--- config.mk ---
export PLATFORM = asap7
export DESIGN_NAME = prime_input_deserializer
export DESIGN_NICKNAME = d
export VERILOG_FILES = /design/src/rtl/prime_input_deserializer.sv
export SDC_FILE = /design/constraint.sdc
export NUM_CORES = 1
export LEC_CHECK = 0
export BUFFER_PORTS_ARGS = -buffer_cell BUFx2_ASAP7_75t_R
export CAP_MARGIN = 20
export CORE_UTILIZATION = 35
export CORNER = TC
export DETAILED_ROUTE_END_ITERATION = 8
export GPL_TIMING_DRIVEN = 0
export PLACE_DENSITY = 0.68
export SYNTH_ARGS = -nofsm -noshare
export SYNTH_HDL_FRONTEND = slang
export SYNTH_SLANG_ARGS = --single-unit
--- constraint.sdc ---
# times in ps, capacitances in fF
create_clock -name clk -period 610 [get_ports clk]
set_input_delay 122 -clock clk [delete_from_list [all_inputs] [get_ports clk]]
set_output_delay 122 -clock clk [all_outputs]
set_load 1 [all_outputs]
--- src/rtl/prime_input_deserializer.sv ---
// Assembles nbits-wide candidates from chunk_bits slices clocked in by an async pin strobe,
// then presents each completed word to the prime detector over a val/rdy handshake.
`timescale 1ns/1ps
module prime_input_deserializer #(
  parameter int nbits      = 16,
  parameter int chunk_bits = 4
) (
  input  logic                                clk,
  input  logic                                reset_n,
  input  logic [chunk_bits-1:0]               in_data,
  input  logic                                in_strobe,
  output logic [nbits-1:0]                    out_msg,
  output logic                                out_val,
  input  logic                                out_rdy,
  output logic                                out_ovf,
  output logic [$clog2(nbits/chunk_bits):0]   out_count
);

  // state   | meaning
  // COLLECT | shifting in slices, out_val low, out_rdy ignored
  // FULL    | complete word held on out_msg, waiting for out_rdy

  localparam int NSLICE = nbits / chunk_bits;
  localparam int CW     = $clog2(NSLICE) + 1;

  typedef enum logic {ST_COLLECT, ST_FULL} state_t;

  logic              r_rst_meta, r_rst_sync;
  logic              r_s1, r_s2, r_s3;
  state_t            r_state;
  logic [nbits-1:0]  r_msg;
  logic              r_val, r_ovf;
  logic [CW-1:0]     r_count;

  logic              w_rst_n;
  logic              w_edge;
  logic              w_xfer;
  logic [nbits-1:0]  w_shifted;
  logic [CW-1:0]     w_count_inc;

  // Reset asserts asynchronously but releases on clk so the FSM never sees a runt release.
  always_ff @(posedge clk or negedge reset_n) begin
    if (!reset_n) begin
      r_rst_meta <= 1'b0;
      r_rst_sync <= 1'b0;
    end else begin
      r_rst_meta <= 1'b1;
      r_rst_sync <= r_rst_meta;
    end
  end

  assign w_rst_n = r_rst_sync;

  always_ff @(posedge clk or negedge w_rst_n) begin
    if (!w_rst_n) begin
      r_s1 <= 1'b0;
      r_s2 <= 1'b0;
      r_s3 <= 1'b0;
    end else begin
      r_s1 <= in_strobe;
      r_s2 <= r_s1;
      r_s3 <= r_s2;
    end
  end

  assign w_edge      = r_s2 & ~r_s3;
  assign w_xfer      = r_val & out_rdy;
  assign w_shifted   = {r_msg[nbits-chunk_bits-1:0], in_data};
  assign w_count_inc = r_count + CW'(1);

  always_ff @(posedge clk or negedge w_rst_n) begin
    if (!w_rst_n) begin
      r_state <= ST_COLLECT;
      r_msg   <= '0;
      r_val   <= 1'b0;
      r_ovf   <= 1'b0;
      r_count <= '0;
    end else begin
      case (r_state)
        ST_COLLECT: begin
          if (w_edge) begin
            r_msg   <= w_shifted;
            r_count <= w_count_inc;
            if (w_count_inc == CW'(NSLICE)) begin
              r_state <= ST_FULL;
              r_val   <= 1'b1;
            end
          end
        end
        ST_FULL: begin
          if (w_xfer) begin
            r_val   <= 1'b0;
            r_ovf   <= 1'b0;
            r_state <= ST_COLLECT;
            // A slice landing on the transfer cycle starts the next word.
            if (w_edge) begin
              r_msg   <= w_shifted;
              r_count <= CW'(1);
            end else begin
              r_count <= '0;
            end
          end else if (w_edge) begin
            r_ovf <= 1'b1;
          end
        end
        default: r_state <= ST_COLLECT;
      endcase
    end
  end

  assign out_msg   = r_msg;
  assign out_val   = r_val;
  assign out_ovf   = r_ovf;
  assign out_count = r_count;

endmodule

==> impl_metrics.toml, run 1 <==
[layout]
area_growth_pct = 29.59
layout_common_cells = "BUFx2, TIEHIx1, DFFASRHQNx1, INVx1, AO21x1"
utilization = 0.4681
regArea_um2 = 10.24
nets = 178
nFillCells = 258
final_common_cell = "BUFx2"
drive_above_1_share = 0.3314
antennaDiodeCount = 0
multiInputGateArea_um2 = 4.841

[outcome]
outcome = "completed"

[worst_setup_path]
reg2reg_from = "out_val"
start_kind = "flop"
r2r_cells = 6
cp_max_fo = 4
reg2reg_slack_ps = 385
criticalPathCategory = "flop to output pin"
cp_data_arrival_time_ps = 175
rr_endpoint = "out_msg[9]"
cp.required_ps = 488
cp-end-kind = "output pin"

[clock_network]
cts_setup_buffers = 0
htree_levels = 1
root_buffer = "BUFx2"
cts.repair.resized = 0
cts_max_path_buffers = 2
cts_sinks = 27
numCtsBuffers = 3
cts_tree = "done"
clk_latency_ps = 52
clk_pin_slew_ps = 49
cts_hold_buffers = 0

[global_routing]
use_m2 = 0.09467
busiest_layer = "M3"
grt.total_usage = 0.04635
grtUsagem3 = 0.09619
grt_use_m4 = 0.01836
grt.overflow.total = 0
grt_pass1_vias = 1098
grt_max_degree = 26
grt_pass1_wl_um = 469

[yosys]
synth-seq-area-share = 0.6073
postSynth.asyncResetShare = 1.000
syn_area_per_cell_um2 = 0.1532
yosys_most_used_dff = "DFFASRHQNx1"
yosys_warnings = 1
synth_area_um2 = 16.85
synth_cell_types = 20
syn-instance-count = 110
ys_ff_latch = 27

[routing]
wl_per_cell_um = 1.311
wl_m3_um = 144
drt_iter0_markers = 22
wl_m4_um = 26
drc = 0
antenna_left = 0
wl_m2_um = 106
vias_per_cell = 5.183
dr.pass1.iters = 3
vias = 1135
wl_um = 287

[timing]
tns_ps = 0
whs_ps = 44.91
max_freq_mhz = 3361
grt_setup_unrepaired = "no"
period_needed_ps = 297.5
finalSetupViolCount = 0
tightest_slew_ps = 210.0
timing_max_transition_violations_final = 0
fin_skew_ps = 5.396
slew_headroom = 0.3436
final.period_utilization = 0.4877
hold_violations = 0

[power]
ir_drop_v = 0.0008460
power.density_nw_per_um2 = 2688
fin_total_pwr_uw = 58.70
p_leak_uw = 0.01724

[min_path]
hold-path-endpoint = "r_rst_sync"
hp-start = "r_rst_meta"
holdPathStages = 1
min_path_type = "flop to flop"

[floorplan]
die_area_um2 = 79.91
initial_core_util = 0.3612
die_h_um = 8.939
io_pins = 29
num_rows = 25
core_um2 = 46.66
fp.dieW_um = 8.939

[placed_design]
hpwlAfterDp_um = 219.2
place.gp.congestion = 0.5120
portBuffers = 28

[flow_run]
maxCapViolCount = 0
layer usage:
| layer | part of all wire | up-vias |
|---|---|---|
| M7 | 0 | - |
| M6 | 0 | 0 |
| M5 | 0.035 | 0 |
| M4 | 0.091 | 16 |
| M3 | 0.50 | 63 |
| M2 | 0.37 | 621 |
| M1 | - | 435 |
cells in the mapped netlist (2+ instances only):
master / n / area share
INVx1: 26 / 0.067
OR3x1: 3 / 0.016
AO21x1: 21 / 0.11
BUFx6f: 2 / 0.017
AND3x1: 4 / 0.021
OA21x2: 12 / 0.073
AND2x2: 3 / 0.016
DFFASRHQNx1: 27 / 0.61
worst max path at each step:
stage,startpoint,endpoint,slack (ps)
final,out_count[0],out_count[0],313
after global routing,out_count[0],out_count[0],300
after CTS,out_count[0],out_count[0],311
after detailed placement,out_rdy,out_msg[6],333
after global placement,out_rdy,out_msg[13],333
after floorplan,out_rdy,out_msg[10],362
area by class of cell:
class	count	area share
Tap cell	50	0.06676
Clock buffer	3	0.01001
Clock inverter	1	0.004005
Multi-Input combinational cell	50	0.2216
Buffer	4	0.02069
Sequential cell	27	0.4686
Timing Repair Buffer	28	0.09346
Inverter	28	0.05875
Tie cell	28	0.05607
cell families after synthesis:
family          after synthesis  share of synthesized area
xor+xnor                      1                   0.009516
flops                        27                     0.6073
compound gates               35                     0.1955
simple gates                 14                    0.08218
other cells                   1                   0.002595
buf+inv                      32                     0.1029
critical path, stage by stage (launching register included):
cell and delay [ps]:
DFFASRHQNx1 75, INVx1 24, BUFx2 24
flip-flops by register name (all words and copies together) (netlist names):
register and count:
out_val 1, out_ovf 1, r_rst_sync 1, r_s1 1
r_s3 1, out_count 3, out_msg 16, r_state 1
r_rst_meta 1, r_s2 1
through the flow:
step / worst slack, ps / instances / area (um^2)
floorplan: 362.2 / 137 / 18.04
global placement: 333.4 / 215 / 21.53
detailed placement: 333.0 / 215 / 21.53
CTS: 311.2 / 219 / 21.84
global route: 300.3 / 219 / 21.84
finish: 312.5 / 219 / 21.84
report_power, final:
part / switching (uW) / internal (uW) / leakage [uW]
Clock: 16.5 / 5.98 / 0.000307
Sequential: 0.264 / 31.8 / 0.00411
Combinational: 3.21 / 0.929 / 0.0128
(Power assumes the default switching activity.)
==> run 2, diff against run 1 <==
PLACE_DENSITY = 0.7   (was 0.68)
clock period = 250 ps   (was 610 ps; I/O delays follow)
==> run 2 against run 1 <==
- via count rose by 0.26%
- register-to-register slack got worse by 360 ps
- first-iteration DRC count fell by 18%
- non-clock buffer count rose by 3
- routed wire length fell by 1.4%
- sequential share of layout area fell by 0.46 points
- core utilization rose by 0.47 points
- power rose by 140%
- flip-flop and latch count did not move
- count of clock-buffer cells in the layout did not move
- critical path type is now flop to flop
==> impl_metrics.toml, run 2 (same netlist as run 1, synthesis figures left out) <==
[layout]
final_common_cell = "BUFx2"
nFillCells = 268
largest_reg_flops = 16
nets = 181
layout_common_cells = "BUFx2, TIEHIx1, DFFASRHQNx1, INVx1, AO21x1"
multiInputGateArea_um2 = 4.841
drive_above_1_share = 0.3430
antennaDiodeCount = 0
area_growth_pct = 30.89
regArea_um2 = 10.24

[clock_network]
clk_latency_ps = 52
cts_setup_buffers = 0
clk_pin_slew_ps = 48
cts_max_path_buffers = 2
numCtsBuffers = 3
cts_sinks = 27
cts_tree = "done"
htree_levels = 1
root_buffer = "BUFx2"

[worst_setup_path]
crit_path_end = "out_msg[9]"
crit_chain = "INVx4, AO21x1, BUFx6f, NAND2x2, BUFx6f, OA21x2"
cp-end-kind = "flop"
reg2reg_from = "out_val"
cp_data_arrival_time_ps = 265
path_common_cell = "BUFx6f"
r2r_cells = 6
rr_endpoint = "out_msg[9]"
reg2reg_slack_ps = 24
start_kind = "flop"
crit_start = "out_val"
cp_max_fo = 10
slowest_stage = "DFFASRHQNx1"
cp.required_ps = 288
max_stage_delay_ps = 78
criticalPathCategory = "flop to flop"

[routing]
antenna_left = 0
vias_per_cell = 5.126
drt_iter0_markers = 18
vias = 1138
wl_um = 283
wl_per_cell_um = 1.275
drc = 0
dr.pass1.iters = 2

[placed_design]
hpwlAfterDp_um = 216.2
portBuffers = 28
place.gp.congestion = 0.4833

[min_path]
min_path_type = "input pin to flop"
hp-start = "in_strobe"

[timing]
tightest_slew_ps = 210.0
final.period_utilization = 0.9056
slew_headroom = 0.3438
period_needed_ps = 226.4
grt_setup_unrepaired = "no"
tns_ps = 0
finalSetupViolCount = 0
max_freq_mhz = 4417
hold_violations = 0
fin_skew_ps = 5.376
timing_max_transition_violations_final = 0

[outcome]
outcome = "completed"

[flow_run]
maxCapViolCount = 0

[global_routing]
grt_pass1_vias = 1112
grt_pass1_wl_um = 476
grt_max_degree = 26
grt.overflow.total = 0
grt.total_usage = 0.04690

[floorplan]
initial_core_util = 0.3612
core_um2 = 46.66
die_area_um2 = 79.91
fp.dieW_um = 8.939
die_h_um = 8.939
io_pins = 29
num_rows = 25

[power]
power.density_nw_per_um2 = 6507
ir_drop_v = 0.001947
p_leak_uw = 0.01744
fin_total_pwr_uw = 143.5
[run 2: cell count changes in the layout (fill, tap and decap cells not counted)]
cell	previous run	this run
BUFx2	32	35
[run 2: layout make-up]
type	count	area share
clock buffer	3	0.009914
timing repair buffer	31	0.1024
inverter	28	0.05816
multi-input combinational	50	0.2194
sequential	27	0.4640
buffer	4	0.02049
clock inverter	1	0.003966
tie	28	0.05552
tap	50	0.06609
[run 2: report_power, final]
part / switching [uW] / internal, uW / leakage (uW) / total (uW)
clock: 40.0 / 14.6 / 0.000307 / 54.5
combinational: 7.99 / 2.86 / 0.0130 / 10.9
sequential: 0.642 / 77.5 / 0.00411 / 78.1
total: 48.6 / 94.9 / 0.0174 / 144
[run 2: worst min path at each step]
stage                 end  cells past startpoint
3_5_place_dp   r_rst_sync                      1
3_3_place_gp   r_rst_sync                      1
2_1_floorplan  r_rst_meta                      0
4_1_cts              r_s1                      2
5_1_grt              r_s1                      2
6_report             r_s1                      2
[run 2: stage by stage]
step	setup WS, ps	cells	utilization	instance area, um^2	hold slack, ps
final	23.60	222	0.4728	22.06	5.094
after global placement	32.13	215	0.4616	21.53	42.43
after detailed placement	31.51	215	0.4616	21.53	42.64
after CTS	24.29	222	0.4728	22.06	3.642
after floorplan	42.25	137	-	18.04	28.84
after global routing	17.01	222	0.4728	22.06	1.609
[run 2: timing repair]
action                                 4_1_cts  5_1_grt
hold buffers                                 3        0
endpoints found under the hold margin        3        0
gates resized for setup                      0        0
setup endpoints to repair                    0        0
[run 2: routing by layer]
metal  up-vias  track usage  routed length [um]
M2         609       0.1028                 108
M1         441            -                   -
M5           0      0.01484                  10
M7           -            0                   0
M6           0            0                   0
M3          75      0.09050                 131
M4          13      0.02204                  33
[run 2: worst max-delay path: cells and delay by family (launching register included)]
family	cells	cell delay, ps
DFF	1	78
and+or+nand+nor	1	23
buffers and inverters	3	62
AOI/OAI and AO/OA	2	47
==> run 3, diff against run 2 <==
BUFFER_PORTS_ARGS = not set   (was -buffer_cell BUFx2_ASAP7_75t_R)
DONT_BUFFER_PORTS = 1   (was not set)
PLACE_DENSITY = 0.64   (was 0.7)
==> run 3 against run 2 <==
- critical path depth unchanged
- maximum frequency down 1.2%
- flip-flop and latch count unchanged
- clock power down 4.4%
- hold slack worse by 0.097 ps
- register-to-register slack worse by 3 ps
- global-route usage up 0.23 points
- non-clock buffer count down 26
- final area down 8.7%
- cell count down 12%
==> impl_metrics.toml, run 3 (same netlist as run 1, synthesis figures left out) <==
[layout]
antennaDiodeCount = 0
final_common_cell = "TIEHIx1"
nFillCells = 245
drive_above_1_share = 0.2260
nets = 155
fin_cells = 196
area_growth_pct = 19.55
layout_common_cells = "TIEHIx1, DFFASRHQNx1, INVx1, AO21x1, OA21x2"
largest_reg_flops = 16

[routing]
drt_iter0_markers = 27
wl_m3_um = 143
vias = 1042
wl_per_cell_um = 1.495
antenna_left = 0
wl_um = 293
wl_m4_um = 37
wl_m2_um = 103
drc = 0
vias_per_cell = 5.316
dr.pass1.iters = 2

[floorplan]
io_pins = 29
die_area_um2 = 79.91
fp.dieW_um = 8.939
core_um2 = 46.66
initial_core_util = 0.3612
die_h_um = 8.939
num_rows = 25

[worst_setup_path]
path_common_cell = "AO21x1"
crit_start = "out_val"
reg2reg_from = "out_val"
cp-end-kind = "flop"
cp.buffers_inverters = 3
critPathTopFamily = "flip-flops"
cp.required_ps = 285
max_stage_delay_ps = 79
crit_chain = "INVx4, AO21x1, BUFx6f, BUFx3, AO21x1, OA21x2"
slowest_stage = "DFFASRHQNx1"
start_kind = "flop"
cp_max_fo = 10
cp_data_arrival_time_ps = 264
criticalPathCategory = "flop to flop"

[placed_design]
dp.cells = 187
place.gp.congestion = 0.5258
hpwlAfterDp_um = 223.1
portBuffers = 0

[clock_network]
root_buffer = "BUFx2"
clk_latency_ps = 51
cts_sinks = 27
cts_max_path_buffers = 2
clk_pin_slew_ps = 43
cts_hold_buffers = 5
cts_tree = "done"
htree_levels = 1
numCtsBuffers = 3
cts.repair.resized = 0
cts_setup_buffers = 0

[global_routing]
grt.overflow.total = 0
grt.total_usage = 0.04925
grt_pass1_wl_um = 489
grt_pass1_vias = 1045
grt_max_degree = 26

[flow_run]
maxCapViolCount = 0

[timing]
max_freq_mhz = 4363
period_needed_ps = 229.2
timing_max_transition_violations_final = 0
grt_setup_unrepaired = "no"
final.period_utilization = 0.9168
tns_ps = 0
fin_skew_ps = 5.308
slew_headroom = 0.3588
finalSetupViolCount = 0
tightest_slew_ps = 205.2
hold_violations = 0
whs_ps = 4.997

[min_path]
min_path_type = "input pin to flop"
hp-start = "in_data[0]"

[outcome]
outcome = "completed"

[power]
ir_drop_v = 0.001812
p_leak_uw = 0.01426
power.density_nw_per_um2 = 6937
-- run 3: cell count changes in the layout (fill, tap and decap cells not counted) --
cell and change:
BUFx2 -25, INVx4 -1
-- run 3: per-stage QoR --
step / worst slack [ps] / area [um^2] / utilization / total power (uW)
after global routing: 13.84 / 20.15 / 0.4319 / 144.1
after global placement: 31.37 / 19.49 / 0.4178 / 89.16
after detailed placement: 29.99 / 19.49 / 0.4178 / 89.37
after CTS: 20.20 / 20.15 / 0.4319 / 140.9
after floorplan: 42.25 / 18.04 / - / 88.37
final: 20.80 / 20.15 / 0.4319 / 139.8
-- run 3: worst paths after layout --
kind	cells past startpoint	slack, ps	end
min in group asynchronous	3	11	r_rst_meta
max in group asynchronous	1	118	out_msg[4]
min	2	5	out_msg[0]
max	6	21	out_msg[12]
max reg2reg	6	21	out_msg[12]
min reg2reg	1	46	r_s2
-- run 3: layout make-up --
type / count / area, um^2 / share of cell area
buffer: 4 / 0.4520 / 0.02243
clock buffer: 4 / 0.2916 / 0.01447
inverter: 28 / 1.283 / 0.06368
tie: 28 / 1.225 / 0.06078
sequential: 27 / 10.24 / 0.5080
tap: 50 / 1.458 / 0.07236
timing repair buffer: 5 / 0.3645 / 0.01809
multi-input combinational: 50 / 4.841 / 0.2402
-- run 3: power breakdown --
part	total (uW)	switching, uW	leakage, uW	internal (uW)
sequential	78.2	0.657	0.00411	77.5
combinational	9.52	7.67	0.00987	1.85
clock	52.1	35.6	0.000273	16.4
-- run 3: per-layer routing --
metal,vias up,track usage,part of all wire
M7,-,0,0
M6,0,0,0
M1,389,-,-
M2,575,0.09783,0.35
M4,16,0.02991,0.13
M3,62,0.1019,0.49
M5,0,0.01099,0.031
